[config.mk]
export PLATFORM = ihp-sg13g2
export DESIGN_NAME = mem_access
export DESIGN_NICKNAME = d
export VERILOG_FILES = /design/src/rtl/lc3b_types.sv /design/src/rtl/mem_align.sv /design/src/rtl/mem_access.sv
export SDC_FILE = /design/constraint.sdc
export NUM_CORES = 1
export LEC_CHECK = 0
export ABC_AREA = 1
export BUFFER_PORTS_ARGS = -buffer_cell sg13g2_buf_2
export CAP_MARGIN = 40
export CORE_MARGIN = 35
export CORE_UTILIZATION = 37
export CTS_BUF_LIST = sg13g2_buf_4 sg13g2_buf_8 sg13g2_buf_16
export CTS_CLUSTER_SIZE = 5
export DETAILED_ROUTE_END_ITERATION = 10
export PLACE_DENSITY = 0.6
export SLEW_MARGIN = 15
export SYNTH_ARGS = -nofsm -noshare
export SYNTH_HDL_FRONTEND = slang
export SYNTH_SLANG_ARGS = --single-unit
[constraint.sdc]
create_clock -name clk -period 1.1 [get_ports clk]
set_clock_uncertainty 0.15 [all_clocks]
set_input_delay 0.055 -clock clk [delete_from_list [all_inputs] [get_ports clk]]
set_output_delay 0.055 -clock clk [all_outputs]
set_load 0.01 [all_outputs]
[src/rtl/lc3b_types.sv]
// Shared LC-3b types: opcodes, the decoded instruction packet and the memory-stage FSM states.
package lc3b_types;

  localparam int unsigned LC3B_ADDR_W = 16;
  localparam int unsigned LC3B_DATA_W = 16;

  typedef logic [LC3B_DATA_W-1:0] lc3b_word;

  typedef enum logic [3:0] {
    OP_BR   = 4'h0,
    OP_ADD  = 4'h1,
    OP_LDB  = 4'h2,
    OP_STB  = 4'h3,
    OP_JSR  = 4'h4,
    OP_AND  = 4'h5,
    OP_LDR  = 4'h6,
    OP_STR  = 4'h7,
    OP_RTI  = 4'h8,
    OP_NOT  = 4'h9,
    OP_LDI  = 4'hA,
    OP_STI  = 4'hB,
    OP_JMP  = 4'hC,
    OP_SHF  = 4'hD,
    OP_LEA  = 4'hE,
    OP_TRAP = 4'hF
  } lc3b_opcode;

  typedef struct packed {
    lc3b_opcode opcode;
    logic [2:0] dr;
    logic       ld_reg;
    logic       ld_cc;
    lc3b_word   pc;
  } lc3b_ipacket;

  typedef enum logic [1:0] {
    S_IDLE = 2'd0,
    S_PTR  = 2'd1,
    S_ACC  = 2'd2
  } lc3b_mem_state_t;

  function automatic logic is_mem_op(input lc3b_opcode op);
    return op inside {OP_LDB, OP_STB, OP_LDR, OP_STR, OP_LDI, OP_STI};
  endfunction

  function automatic logic is_indirect(input lc3b_opcode op);
    return op inside {OP_LDI, OP_STI};
  endfunction

  function automatic logic is_store(input lc3b_opcode op);
    return op inside {OP_STB, OP_STR, OP_STI};
  endfunction

  function automatic logic is_byte_op(input lc3b_opcode op);
    return op inside {OP_LDB, OP_STB};
  endfunction

endpackage

[src/rtl/mem_align.sv]
// Byte-lane steering for data-memory accesses: address alignment, lane enables,
// store data replication and sign-extended byte loads.
module mem_align
  import lc3b_types::*;
#(
  parameter int unsigned ADDR_W = LC3B_ADDR_W,
  parameter int unsigned DATA_W = LC3B_DATA_W
) (
  input  lc3b_opcode        opcode,
  input  logic [ADDR_W-1:0] addr,
  input  logic [DATA_W-1:0] sr_data,
  input  logic [DATA_W-1:0] rdata,
  output logic [ADDR_W-1:0] aligned_addr_c,
  output logic [1:0]        byte_en_c,
  output logic [DATA_W-1:0] wdata_c,
  output logic [DATA_W-1:0] load_data_c
);

  logic [7:0] sel_byte;

  always_comb begin
    aligned_addr_c = addr;
    byte_en_c      = 2'b11;
    wdata_c        = sr_data;
    load_data_c    = rdata;
    sel_byte       = addr[0] ? rdata[15:8] : rdata[7:0];
    if (is_byte_op(opcode)) begin
      byte_en_c   = addr[0] ? 2'b10 : 2'b01;
      wdata_c     = {sr_data[7:0], sr_data[7:0]};
      load_data_c = {{(DATA_W-8){sel_byte[7]}}, sel_byte};
    end else begin
      aligned_addr_c[0] = 1'b0;
    end
  end

endmodule

[src/rtl/mem_access.sv]
// LC-3b memory stage: pass-through for non-memory ops, request/response data-memory
// accesses (with LDI/STI pointer indirection) and the writeback packet register.
module mem_access
  import lc3b_types::*;
#(
  parameter int unsigned ADDR_W = LC3B_ADDR_W,
  parameter int unsigned DATA_W = LC3B_DATA_W
) (
  input  logic              clk,
  input  logic              rst_n,
  input  logic              in_valid,
  input  lc3b_ipacket       in_ipacket,
  input  logic [DATA_W-1:0] alu_in,
  input  logic [DATA_W-1:0] sr_in,
  input  logic [DATA_W-1:0] br_addr_in,
  input  logic              flush,
  output logic [ADDR_W-1:0] mem_address,
  output logic [DATA_W-1:0] mem_wdata,
  output logic              mem_read,
  output logic              mem_write,
  output logic [1:0]        mem_byte_enable,
  input  logic [DATA_W-1:0] mem_rdata,
  input  logic              mem_resp,
  output logic              stall,
  output logic              wb_valid,
  output lc3b_ipacket       wb_ipacket,
  output logic [DATA_W-1:0] wb_alu,
  output logic [DATA_W-1:0] wb_mem,
  output logic [DATA_W-1:0] wb_br_addr
);

  lc3b_mem_state_t   state_q, state_d;
  logic              kill_q, kill_d;
  lc3b_ipacket       pkt_q, pkt_d;
  logic [DATA_W-1:0] sr_q, sr_d;
  logic [DATA_W-1:0] alu_q, alu_d;
  logic [DATA_W-1:0] br_q, br_d;
  logic [ADDR_W-1:0] addr_q, addr_d;

  logic              wb_valid_q, wb_valid_d;
  lc3b_ipacket       wb_ipacket_q, wb_ipacket_d;
  logic [DATA_W-1:0] wb_alu_q, wb_alu_d;
  logic [DATA_W-1:0] wb_mem_q, wb_mem_d;
  logic [DATA_W-1:0] wb_br_q, wb_br_d;

  logic              issue_c;
  logic              kill_now_c;
  lc3b_opcode        al_op_c;
  logic [ADDR_W-1:0] al_addr_c;
  logic [DATA_W-1:0] al_sr_c;
  logic [ADDR_W-1:0] aligned_addr_c;
  logic [1:0]        byte_en_c;
  logic [DATA_W-1:0] wdata_c;
  logic [DATA_W-1:0] load_data_c;

  assign issue_c    = (state_q == S_IDLE) && in_valid && !flush && is_mem_op(in_ipacket.opcode);
  assign kill_now_c = kill_q | flush;

  // Issue cycle steers from the live inputs; afterwards only the latched copies are used.
  always_comb begin
    al_op_c   = pkt_q.opcode;
    al_addr_c = addr_q;
    al_sr_c   = sr_q;
    if (state_q == S_IDLE) begin
      al_op_c   = in_ipacket.opcode;
      al_addr_c = ADDR_W'(alu_in);
      al_sr_c   = sr_in;
    end
  end

  mem_align #(
    .ADDR_W (ADDR_W),
    .DATA_W (DATA_W)
  ) u_align (
    .opcode         (al_op_c),
    .addr           (al_addr_c),
    .sr_data        (al_sr_c),
    .rdata          (mem_rdata),
    .aligned_addr_c (aligned_addr_c),
    .byte_en_c      (byte_en_c),
    .wdata_c        (wdata_c),
    .load_data_c    (load_data_c)
  );

  always_ff @(posedge clk or negedge rst_n) begin
    if (!rst_n) begin
      state_q      <= S_IDLE;
      kill_q       <= 1'b0;
      pkt_q        <= '0;
      sr_q         <= '0;
      alu_q        <= '0;
      br_q         <= '0;
      addr_q       <= '0;
      wb_valid_q   <= 1'b0;
      wb_ipacket_q <= '0;
      wb_alu_q     <= '0;
      wb_mem_q     <= '0;
      wb_br_q      <= '0;
    end else begin
      state_q      <= state_d;
      kill_q       <= kill_d;
      pkt_q        <= pkt_d;
      sr_q         <= sr_d;
      alu_q        <= alu_d;
      br_q         <= br_d;
      addr_q       <= addr_d;
      wb_valid_q   <= wb_valid_d;
      wb_ipacket_q <= wb_ipacket_d;
      wb_alu_q     <= wb_alu_d;
      wb_mem_q     <= wb_mem_d;
      wb_br_q      <= wb_br_d;
    end
  end

  always_comb begin
    state_d         = state_q;
    kill_d          = kill_q;
    pkt_d           = pkt_q;
    sr_d            = sr_q;
    alu_d           = alu_q;
    br_d            = br_q;
    addr_d          = addr_q;
    wb_valid_d      = 1'b0;
    wb_ipacket_d    = wb_ipacket_q;
    wb_alu_d        = wb_alu_q;
    wb_mem_d        = wb_mem_q;
    wb_br_d         = wb_br_q;
    mem_address     = aligned_addr_c;
    mem_wdata       = wdata_c;
    mem_read        = 1'b0;
    mem_write       = 1'b0;
    mem_byte_enable = 2'b00;
    stall           = 1'b0;

    unique case (state_q)
      S_IDLE: begin
        kill_d       = 1'b0;
        wb_valid_d   = in_valid && !flush && !is_mem_op(in_ipacket.opcode);
        wb_ipacket_d = in_ipacket;
        wb_alu_d     = alu_in;
        wb_br_d      = br_addr_in;
        wb_mem_d     = '0;
        if (issue_c) begin
          stall           = 1'b1;
          mem_byte_enable = byte_en_c;
          // Indirect ops always start with the pointer read, even STI.
          if (is_indirect(in_ipacket.opcode) || !is_store(in_ipacket.opcode)) begin
            mem_read = 1'b1;
          end else begin
            mem_write = 1'b1;
          end
          pkt_d   = in_ipacket;
          sr_d    = sr_in;
          alu_d   = alu_in;
          br_d    = br_addr_in;
          addr_d  = ADDR_W'(alu_in);
          state_d = is_indirect(in_ipacket.opcode) ? S_PTR : S_ACC;
        end
      end

      S_PTR: begin
        mem_read        = 1'b1;
        mem_byte_enable = byte_en_c;
        stall           = !(mem_resp && kill_now_c);
        kill_d          = kill_now_c;
        if (mem_resp) begin
          addr_d = ADDR_W'(mem_rdata);
          if (kill_now_c) begin
            kill_d  = 1'b0;
            state_d = S_IDLE;
          end else begin
            state_d = S_ACC;
          end
        end
      end

      S_ACC: begin
        mem_byte_enable = byte_en_c;
        mem_write       = is_store(pkt_q.opcode);
        mem_read        = !is_store(pkt_q.opcode);
        // Releasing stall on the response lets upstream advance exactly once.
        stall           = !mem_resp;
        kill_d          = kill_now_c;
        if (mem_resp) begin
          wb_valid_d   = !kill_now_c;
          wb_ipacket_d = pkt_q;
          wb_alu_d     = alu_q;
          wb_br_d      = br_q;
          wb_mem_d     = is_store(pkt_q.opcode) ? '0 : load_data_c;
          kill_d       = 1'b0;
          state_d      = S_IDLE;
        end
      end

      default: begin
        state_d = S_IDLE;
      end
    endcase
  end

  assign wb_valid   = wb_valid_q;
  assign wb_ipacket = wb_ipacket_q;
  assign wb_alu     = wb_alu_q;
  assign wb_mem     = wb_mem_q;
  assign wb_br_addr = wb_br_q;

endmodule

==> results of run 1 <==
final timing paths:
path	endpoint	startpoint	slack, ns
setup / recovery	mem_wdata[12]	state_q[1]	-0.45
min in group asynchronous	wb_mem[4]	rst_n	0.28
hold reg to reg	alu_q[15]	alu_q[15]	0.14
max in group asynchronous	alu_q[5]	rst_n	0.21
hold / removal	wb_valid	flush	-0.18
setup reg to reg	br_q[0]	state_q[1]	-0.43
layer usage:
metal | GRT usage [%] | part of all wire [%] | vias up
Metal1 | - | - | 4217
Metal2 | 17.8 | 53 | 3726
Metal3 | 12.6 | 45 | 153
Metal4 | 0.0586 | 2.0 | 0
Metal5 | 0 | 0 | -
layout by cell type, fill, tap and decap left out, types with 22 or more instances in the layout:
| master | synthesis | final |
|---|---|---|
| a21oi_2 | 2 | 58 |
| buf_1 | 22 | 91 |
| dlygate4sd3_1 | 0 | 92 |
| a21oi_1 | 78 | 22 |
| inv_1 | 138 | 138 |
| nor2_2 | 3 | 33 |
| buf_16 | 1 | 77 |
| buf_8 | 9 | 100 |
| o21ai_1 | 147 | 147 |
| buf_2 | 17 | 235 |
| nand2_2 | 3 | 50 |
| dfrbpq_1 | 166 | 165 |
| a22oi_1 | 37 | 37 |
| nand2_1 | 156 | 109 |
repair_timing:
| item | 4_1_cts | 5_1_grt |
|---|---|---|
| pin swaps | 26 | 41 |
| setup endpoints to repair | 203 | 203 |
| endpoints found under the hold margin | 172 | 7 |
| gates resized for setup | 237 | 193 |
| setup buffers | 61 | 43 |
logic make-up after synthesis:
family          after synthesis
mux                          21
flops                       166
buf+inv                     199
compound gates              281
simple gates                237
area by class of cell:
type                       instances  share of cell area, %
clock buffer                      49                   6.04
sequential                       166                   32.7
clock inverter                     6                  0.131
inverter                         142                   3.29
timing repair buffer             566                   35.9
multi-input combinational        539                   22.0
tightest hold or removal path, delay by kind of cell:
family | cells | cell delay, ns
simple gates | 1 | 0.06
buf+inv | 1 | 0.07
compound gates | 1 | 0.12
synthesized netlist by cell type (all sizes together):
cell type | n | share of area, %
a21oi | 80 | 5.1
nand2 | 159 | 8.0
nor3 | 4 | 0.30
nand2b | 5 | 0.31
nor2b | 2 | 0.13
a21o | 17 | 1.5
inv | 142 | 5.4
buf | 57 | 4.7
nor2 | 47 | 2.4
a22oi | 37 | 2.8
mux2 | 21 | 2.6
dfrbpq | 166 | 56
nand3 | 20 | 1.3
o21ai | 147 | 9.2
registers in the layout, summed over array words and instances, names as in the netlist:
name	count
wb_br_addr	16
wb_ipacket	25
kill_q	1
state_q	2
br_q	16
sr_q	16
pkt_q	25
wb_valid	1
wb_mem	16
alu_q	16
addr_q	16
wb_alu	16
power by group through the flow:
stage / registers (uW) / logic, uW / clock network, uW
3_5_place_dp: 12600 / 7100 / 0
4_1_cts: 12500 / 9440 / 6420
6_report: 12600 / 10900 / 6360
2_1_floorplan: 12700 / 3300 / 0
5_1_grt: 12800 / 11800 / 6720
3_3_place_gp: 12500 / 7040 / 0
per-stage QoR:
step	cells	setup TNS (ns)	cell area (um^2)
after floorplan	904	-8.93	14500
after global placement	1247	-21.33	17900
after detailed placement	1247	-25.70	17900
after CTS	1447	-46.53	23000
after global routing	1468	-65.38	24900
final	1468	-51.16	24900
==> metrics.yaml, run 1 <==
setup_slack_ns: -0.445
num_vias: 8096
fill_cells: 1777
ctsHoldBuffers: 92
fmax_mhz: 647
fp.dieH_um: 268
p_int_uw: 22100
post-route-util_pct: 65.3
p_comb_share_pct: 36.6
final_nets: 1558
max_stage_delay_ns: 0.19
core_um2: 38100
wl_metal3_mm: 19.8
ys_seq_area_share_pct: 56.2
synth_xor_area_share_pct: 0
viasPerCell: 5.51
whs_ns: -0.182
grt_overflow_total: 0
p_per_area_nw_per_um2: 1200
min_path_type: "in -> reg"
avgSynthCellArea_um2: 16.0
grt_start_max_net_pins: 17
grt_pass1_wl_mm: 62.2
routed_wl_mm: 43.8
crit_required_ns: 0.89
postRouteAntennaNets: 0
cp-end-kind: "primary output"
clock_sinks: 166
dieArea_um2: 71700
htreeDepth: 5
synthesis.nets: 998
clkPwrFrac_pct: 21.3
antenna_found_initial: 0
tapCellCount: 0
setup_violations: 202
n_antenna_cell: 0
cp_cell_sequence: "nor2_2 > buf_2 > nand3_1 > nand2_2 > buf_8 > buf_16 > nand2_1 > o21ai_1 > buf_2"
swShare_pct: 25.9
max-cap-violations: 0
route.detailed.drc: 0
power.sequential.fraction_pct: 42.1
drtIter0Drc: 353
whs_path_depth: 3
regArea_um2: 8130
wl_metal4_um: 895
dp.final_hpwl_mm: 31.2
gp_congestion: 0.569
synthMuxAreaShare_pct: 2.63
start_kind: "flip-flop"
cts_tree: "done"
gr-usage-all-layers_pct: 7.51
cts-root-buf: "buf_8"
dr.pass1.iters: 5
worst_slew_pin_slew_ns: 0.244
die_w_um: 268
ys_ff_latch: 166
top_level_ports: 205
syn-instance-count: 904
multi_input_comb_area_um2: 5470
worstRegToRegCells: 14
synth_comb_area_leader: "compound AO/OA/AOI/OAI gates"
initial_utilization_pct: 38.0
drt-metal2-wl_mm: 23.2
yosys.area_share.simple_pct: 12.5
rsz0062_at_grt: "yes"
p_sw_uw: 7750
slowest_stage: "dfrbpq_2"
portBuffers: 204
synth_cell_types: 24
clkSlewWorstSetupHoldPaths_ns: 0.03
drt-wirelength-per-cell_um: 29.9
leakage_uw: 1.12
hold_violations: 7
period_share_pct: 140
cp_max_fo: 8
yosys_warnings: 1
drive_gt1_share_pct: 39.9
synth-compound-area-share_pct: 18.6
finalMaxSlewViolations: 0
crit_buf_inv: 4
crit_cells: 9
dp_slack_ns: -0.212
violations: "hold timing, fanout limit, setup timing"
fanout_violations: 1
ir_drop_uv: 26900
path_class: "reg -> out"
area_growth_pct: 71.9
total_power_uw: 29900
slew_headroom_pct: 90.3
cpMostUsedCell: "buf_2"
num_rows: 51
finalCriticalPeriod_ns: 1.55
status: "complete, but fails checks"
netlist_area_um2: 14500
crit_family: "buffers and inverters"
cts_inserted_buffers: 49
grt_pass1_vias: 8449
crit_arrival_ns: 1.34
insertion_delay_ns: 0.37
clockBufferDepth: 3
Note: power is estimated with default switching activity, not from simulation.
==> run 2, diff against run 1 <==
--- a/config.mk
+++ b/config.mk
@@ -13,7 +13,7 @@
 export CTS_BUF_LIST = sg13g2_buf_4 sg13g2_buf_8 sg13g2_buf_16
 export CTS_CLUSTER_SIZE = 5
 export DETAILED_ROUTE_END_ITERATION = 10
-export PLACE_DENSITY = 0.6
+export PLACE_DENSITY = 0.58
 export SLEW_MARGIN = 15
 export SYNTH_ARGS = -nofsm -noshare
 export SYNTH_HDL_FRONTEND = slang
==> constraint.sdc (replaced) <==
create_clock -name clk -period 1.6 [get_ports clk]
set_clock_uncertainty 0.15 [all_clocks]
set_input_delay 0.08 -clock clk [delete_from_list [all_inputs] [get_ports clk]]
set_output_delay 0.08 -clock clk [all_outputs]
set_load 0.01 [all_outputs]
==> metrics.yaml, run 2 (synthesis gave the netlist of run 1 again) <==
final_nets: 1444  # -7.3%
viasPerCell: 5.49  # -0.37%
routed_wl_mm: 39.2  # -11%
setup_tns_ns: 0  # +51.16 ns
finalMaxSlewViolations: 0  # unchanged
htreeDepth: 5  # unchanged
slew_headroom_pct: 88.2  # -2.0 points
rsz0062_at_grt: "yes"
n_antenna_cell: 0  # unchanged
portBuffers: 204  # unchanged
grt_overflow_total: 0  # unchanged
top_level_ports: 205  # unchanged
hold_violations: 0  # -7
p_per_area_nw_per_um2: 880  # -27%
fanout_violations: 1  # unchanged
area_growth_pct: 42.0
min_path_type: "in -> reg"
initial_utilization_pct: 38.0  # unchanged
dp_slack_ns: 0.0103  # +0.222 ns
ir_drop_uv: 13200  # -51%
grt_start_max_net_pins: 17  # unchanged
fill_cells: 2118  # +19%
drive_gt1_share_pct: 26.1  # -14 points
cp-end-kind: "primary output"
gp_congestion: 0.573  # +0.83%
cts-root-buf: "buf_8"
multi_input_comb_area_um2: 4980  # -8.9%
violations: "fanout limit"
post-route-util_pct: 53.9  # -11 points
total_power_uw: 18100  # -39%
final_common_cell: "buf_2"
num_rows: 51  # unchanged
drt-wirelength-per-cell_um: 28.9  # -3.2%
dr.pass1.iters: 4  # -1
max-cap-violations: 0  # unchanged
cp_max_fo: 6  # -2
fp.dieH_um: 268  # unchanged
num_vias: 7440  # -8.1%
setup_slack_ns: 0.0146  # +0.460 ns
postRouteAntennaNets: 0  # unchanged
fin_area_um2: 20600  # -17%
die_w_um: 268  # unchanged
dp.final_hpwl_mm: 30.5  # -2.0%
period_share_pct: 99.1
grt_pass1_wl_mm: 57.8  # -7.1%
antenna_found_initial: 0  # unchanged
layout_common_cells: "234 x buf_2, 164 x dfrbpq_1, 147 x o21ai_1"
crit_arrival_ns: 1.36  # +0.02 ns
leakage_uw: 1.27  # +13%
placed_cell_area_um2: 16600  # -7.2%
clockBufferDepth: 3  # unchanged
fmax_mhz: 631
path_class: "reg -> out"
gr-usage-all-layers_pct: 7.02  # -0.49 points
start_kind: "flip-flop"
core_um2: 38100  # unchanged
status: "complete, but fails checks"
cts_tree: "done"
route.detailed.drc: 0  # unchanged
dieArea_um2: 71700  # unchanged
insertion_delay_ns: 0.37  # about the same
clkSlewWorstSetupHoldPaths_ns: 0.03  # about the same
tapCellCount: 0  # unchanged
regArea_um2: 8140  # about the same
setup_violations: 0  # -100%
finalCriticalPeriod_ns: 1.59
cts_inserted_buffers: 49  # unchanged
crit_required_ns: 1.37  # +0.48 ns
clock_sinks: 166  # unchanged
drtIter0Drc: 322  # -8.8%
worst_slew_pin_slew_ns: 0.295  # +0.0508 ns
grt_pass1_vias: 7994  # -5.4%
[run 2: changes by cell type in the layout (fill, tap and decap cells not counted), sizes merged]
cell | before | now
dlygate4sd3 | 92 | 94
buf | 523 | 407
[run 2: final cells by class]
| type | count | area share [%] |
|---|---|---|
| clock inverters | 6 | 0.159 |
| repair buffers | 452 | 24.8 |
| flip-flops and latches | 166 | 39.6 |
| clock buffers | 49 | 7.32 |
| inverters | 142 | 3.87 |
| multi-input cells | 539 | 24.2 |
[run 2: critical path, stage by stage, from the launching register on]
cell and delay, ns:
dfrbpq_2 0.20, nor2_2 0.13, buf_8 0.12, buf_4 0.10
nand2_2 0.05, o21ai_1 0.07, nand2_2 0.10, inv_4 0.06
buf_8 0.08, buf_2 0.08
[run 2: what timing repair did]
item / CTS / global route
hold buffers: 94 / 0
setup buffers: 11 / 20
pin swaps: 5 / 13
endpoints found under the setup margin: 35 / 81
gates resized for setup: 51 / 62
endpoints found under the hold margin: 184 / 0
[run 2: power breakdown]
part / total (uW) / internal, uW / switching (uW)
Combinational: 5090 / 2340 / 2740
Sequential: 8620 / 8090 / 528
Clock: 4380 / 2980 / 1400
Total: 18100 / 13400 / 4670
[run 2: path summary, 6_finish.rpt]
kind / from / slack [ns] / depth (start not counted) / to
max: state_q[1] / 0.01 / 9 / mem_address[0]
min: in_ipacket[11] / 0.12 / 3 / pkt_q[11]
max reg2reg: state_q[1] / 0.10 / 11 / addr_q[13]
min reg2reg: alu_q[14] / 0.14 / 2 / alu_q[14]
max in group asynchronous: rst_n / 0.63 / 4 / wb_alu[0]
min in group asynchronous: rst_n / 0.28 / 3 / wb_alu[7]
[run 2: per-layer routing]
| layer | wire length (um) | GRT usage [%] | vias up |
|---|---|---|---|
| Metal5 | 0 | 0 | - |
| Metal4 | 286 | 0 | 0 |
| Metal3 | 18600 | 12.3 | 64 |
| Metal2 | 20200 | 16.2 | 3407 |
| Metal1 | - | - | 3969 |
[run 2: stage by stage]
stage                     hold slack (ns)  cells
after detailed placement            0.116   1174
final                               0.122   1354
after global routing               0.0830   1354
after global placement              0.121   1174
after CTS                          0.0780   1334
after floorplan                    0.0115    904
==> run 3, diff against run 2 <==
--- a/config.mk
+++ b/config.mk
@@ -13,7 +13,7 @@
 export CTS_BUF_LIST = sg13g2_buf_4 sg13g2_buf_8 sg13g2_buf_16
 export CTS_CLUSTER_SIZE = 5
 export DETAILED_ROUTE_END_ITERATION = 10
-export PLACE_DENSITY = 0.58
+export PLACE_DENSITY = 0.63
 export SLEW_MARGIN = 15
 export SYNTH_ARGS = -nofsm -noshare
 export SYNTH_HDL_FRONTEND = slang
==> metrics.yaml, run 3 (synthesis gave the netlist of run 1 again) <==
status: "complete, but fails checks"
violations: "fanout limit"
drtIter0Drc: 362  # +12%
p_sw_uw: 4630  # -0.85%
crit_arrival_ns: 1.34  # -0.02 ns
slowest_stage: "dfrbpq_2"
clkPwrFrac_pct: 24.4  # +0.2 points
slew_headroom_pct: 88.7  # +0.45 points
cp-end-kind: "primary output"
worst_slew_pin_slew_ns: 0.283  # -0.0113 ns
grt_overflow_total: 0  # unchanged
clock_sinks: 166  # unchanged
clkSlewWorstSetupHoldPaths_ns: 0.03  # about the same
portBuffers: 204  # unchanged
area_growth_pct: 40.2
ir_drop_uv: 14600  # +11%
antenna_found_initial: 0  # unchanged
grt_pass1_vias: 7816  # -2.2%
clockBufferDepth: 3  # unchanged
fill_cells: 2087  # -1.5%
fanout_violations: 1  # unchanged
core_um2: 38100  # unchanged
num_vias: 7511  # +0.95%
drt-wirelength-per-cell_um: 29.0  # +0.38%
leakage_uw: 1.28  # +1.3%
cp_cell_sequence: "nor2_2 > buf_2 > buf_8 > buf_8 > buf_8 > nor2_1 > a21oi_2 > nand2_2 > o21ai_1 > buf_2"
initial_utilization_pct: 38.0  # unchanged
hold_violations: 0  # unchanged
finalCriticalPeriod_ns: 1.57  # -0.0148 ns
drive_gt1_share_pct: 24.1  # -1.9 points
top_level_ports: 205  # unchanged
viasPerCell: 5.56  # +1.2%
finalMaxSlewViolations: 0  # unchanged
p_int_uw: 13200  # -1.2%
cp_max_fo: 8  # +2
grt_start_max_net_pins: 17  # unchanged
final_nets: 1441  # -0.21%
grt_pass1_wl_mm: 57.5  # -0.61%
p_comb_share_pct: 27.4  # -0.7 points
period_share_pct: 98.2  # -0.92 points
dr.pass1.iters: 4  # unchanged
setup_violations: 0  # unchanged
cts_inserted_buffers: 49  # unchanged
max-cap-violations: 0  # unchanged
route.detailed.drc: 0  # unchanged
cts_tree: "done"
tapCellCount: 0  # unchanged
num_rows: 51  # unchanged
cpMostUsedCell: "buf_8"
cts-root-buf: "buf_8"
total_power_uw: 17900  # -1.1%
dp.final_hpwl_mm: 30.4  # -0.59%
htreeDepth: 5  # unchanged
fmax_mhz: 637  # +0.94%
r2r_slack_ns: 0.06  # -0.04 ns
gr-usage-all-layers_pct: 7.02  # about the same
setup_tns_ns: 0  # unchanged
die_w_um: 268  # unchanged
final_common_cell: "buf_2"
n_antenna_cell: 0  # unchanged
start_kind: "flip-flop"
routed_wl_mm: 39.2  # +0.15%
insertion_delay_ns: 0.37  # about the same
fp.dieH_um: 268  # unchanged
crit_required_ns: 1.37  # about the same
max_stage_delay_ns: 0.18  # -0.02 ns
path_class: "reg -> out"
gp_congestion: 0.569  # -0.80%
rsz0062_at_grt: "yes"
swShare_pct: 25.9  # +0.063 points
layout_common_cells: "222 x buf_2, 164 x dfrbpq_1, 148 x nand2_1"
power.sequential.fraction_pct: 48.2  # +0.5 points
postRouteAntennaNets: 0  # unchanged
min_path_type: "in -> reg"
dieArea_um2: 71700  # unchanged
p_per_area_nw_per_um2: 881  # +0.14%
[run 3: cell types whose count changed in the layout (fill, tap and decap cells not counted), sizes merged]
cell,delta
buf,-7
dlygate4sd3,+4
[run 3: final cells by class]
type	count	area (um^2)	share of cell area, %
flip-flops and latches	166	8140	40.1
multi-input cells	539	4950	24.4
clock inverters	6	32.7	0.161
repair buffers	449	4900	24.1
inverters	142	791	3.90
clock buffers	49	1500	7.41
[run 3: through the flow]
step | utilization [%] | cell area [um^2] | worst slack (ns) | hold WS [ns] | std cells
2_1_floorplan | - | 14500 | 0.392 | 0.0115 | 904
3_3_place_gp | 43.7 | 16600 | 0.0980 | 0.123 | 1177
3_5_place_dp | 43.7 | 16600 | 0.0650 | 0.124 | 1177
4_1_cts | 52.8 | 20100 | -0.0174 | 0.0941 | 1348
5_1_grt | 53.3 | 20300 | -0.0867 | 0.0820 | 1351
6_report | 53.3 | 20300 | 0.0293 | 0.124 | 1351
[run 3: power by group through the flow]
stage               Clock [uW]  Combinational, uW  Sequential [uW]
finish                    4360               4900             8620
global route              4600               5460             8750
CTS                       4420               4820             8620
detailed placement           0               4370             8670
global placement             0               4330             8630
floorplan                    0               2240             8710
[run 3: path summary, 6_finish.rpt]
check                      cells past startpoint          start       endpoint
setup / recovery                              10     state_q[1]  mem_wdata[14]
hold / removal                                 3  in_ipacket[8]       pkt_q[8]
setup reg to reg                              15     state_q[1]      wb_mem[8]
hold reg to reg                                2       br_q[10]       br_q[10]
max in group asynchronous                      4          rst_n      addr_q[1]
min in group asynchronous                      3          rst_n      wb_alu[8]
[run 3: per-layer routing]
metal | part of all wire (%) | track usage [%] | vias up | routed length (um)
Metal5 | 0 | 0 | - | 0
Metal4 | 1.9 | 0 | 0 | 738
Metal3 | 46 | 11.8 | 108 | 18100
Metal2 | 52 | 16.7 | 3442 | 20400
Metal1 | - | - | 3961 | -
[run 3: critical path, delay by kind of cell, from the launching register on]
family	cells	cell delay (ns)
AOI/OAI and AO/OA	2	0.13
DFF	1	0.18
and+or+nand+nor	3	0.19
buffers and inverters	5	0.47
[run 3: what timing repair did]
| item | 4_1_cts | 5_1_grt |
|---|---|---|
| hold endpoints to repair | 168 | 0 |
| setup buffers | 17 | 5 |
| gates cloned | 0 | 0 |
| pin swaps | 2 | 4 |
| setup endpoints to repair | 33 | 56 |
| hold buffers | 99 | 0 |
| resized for setup | 33 | 39 |
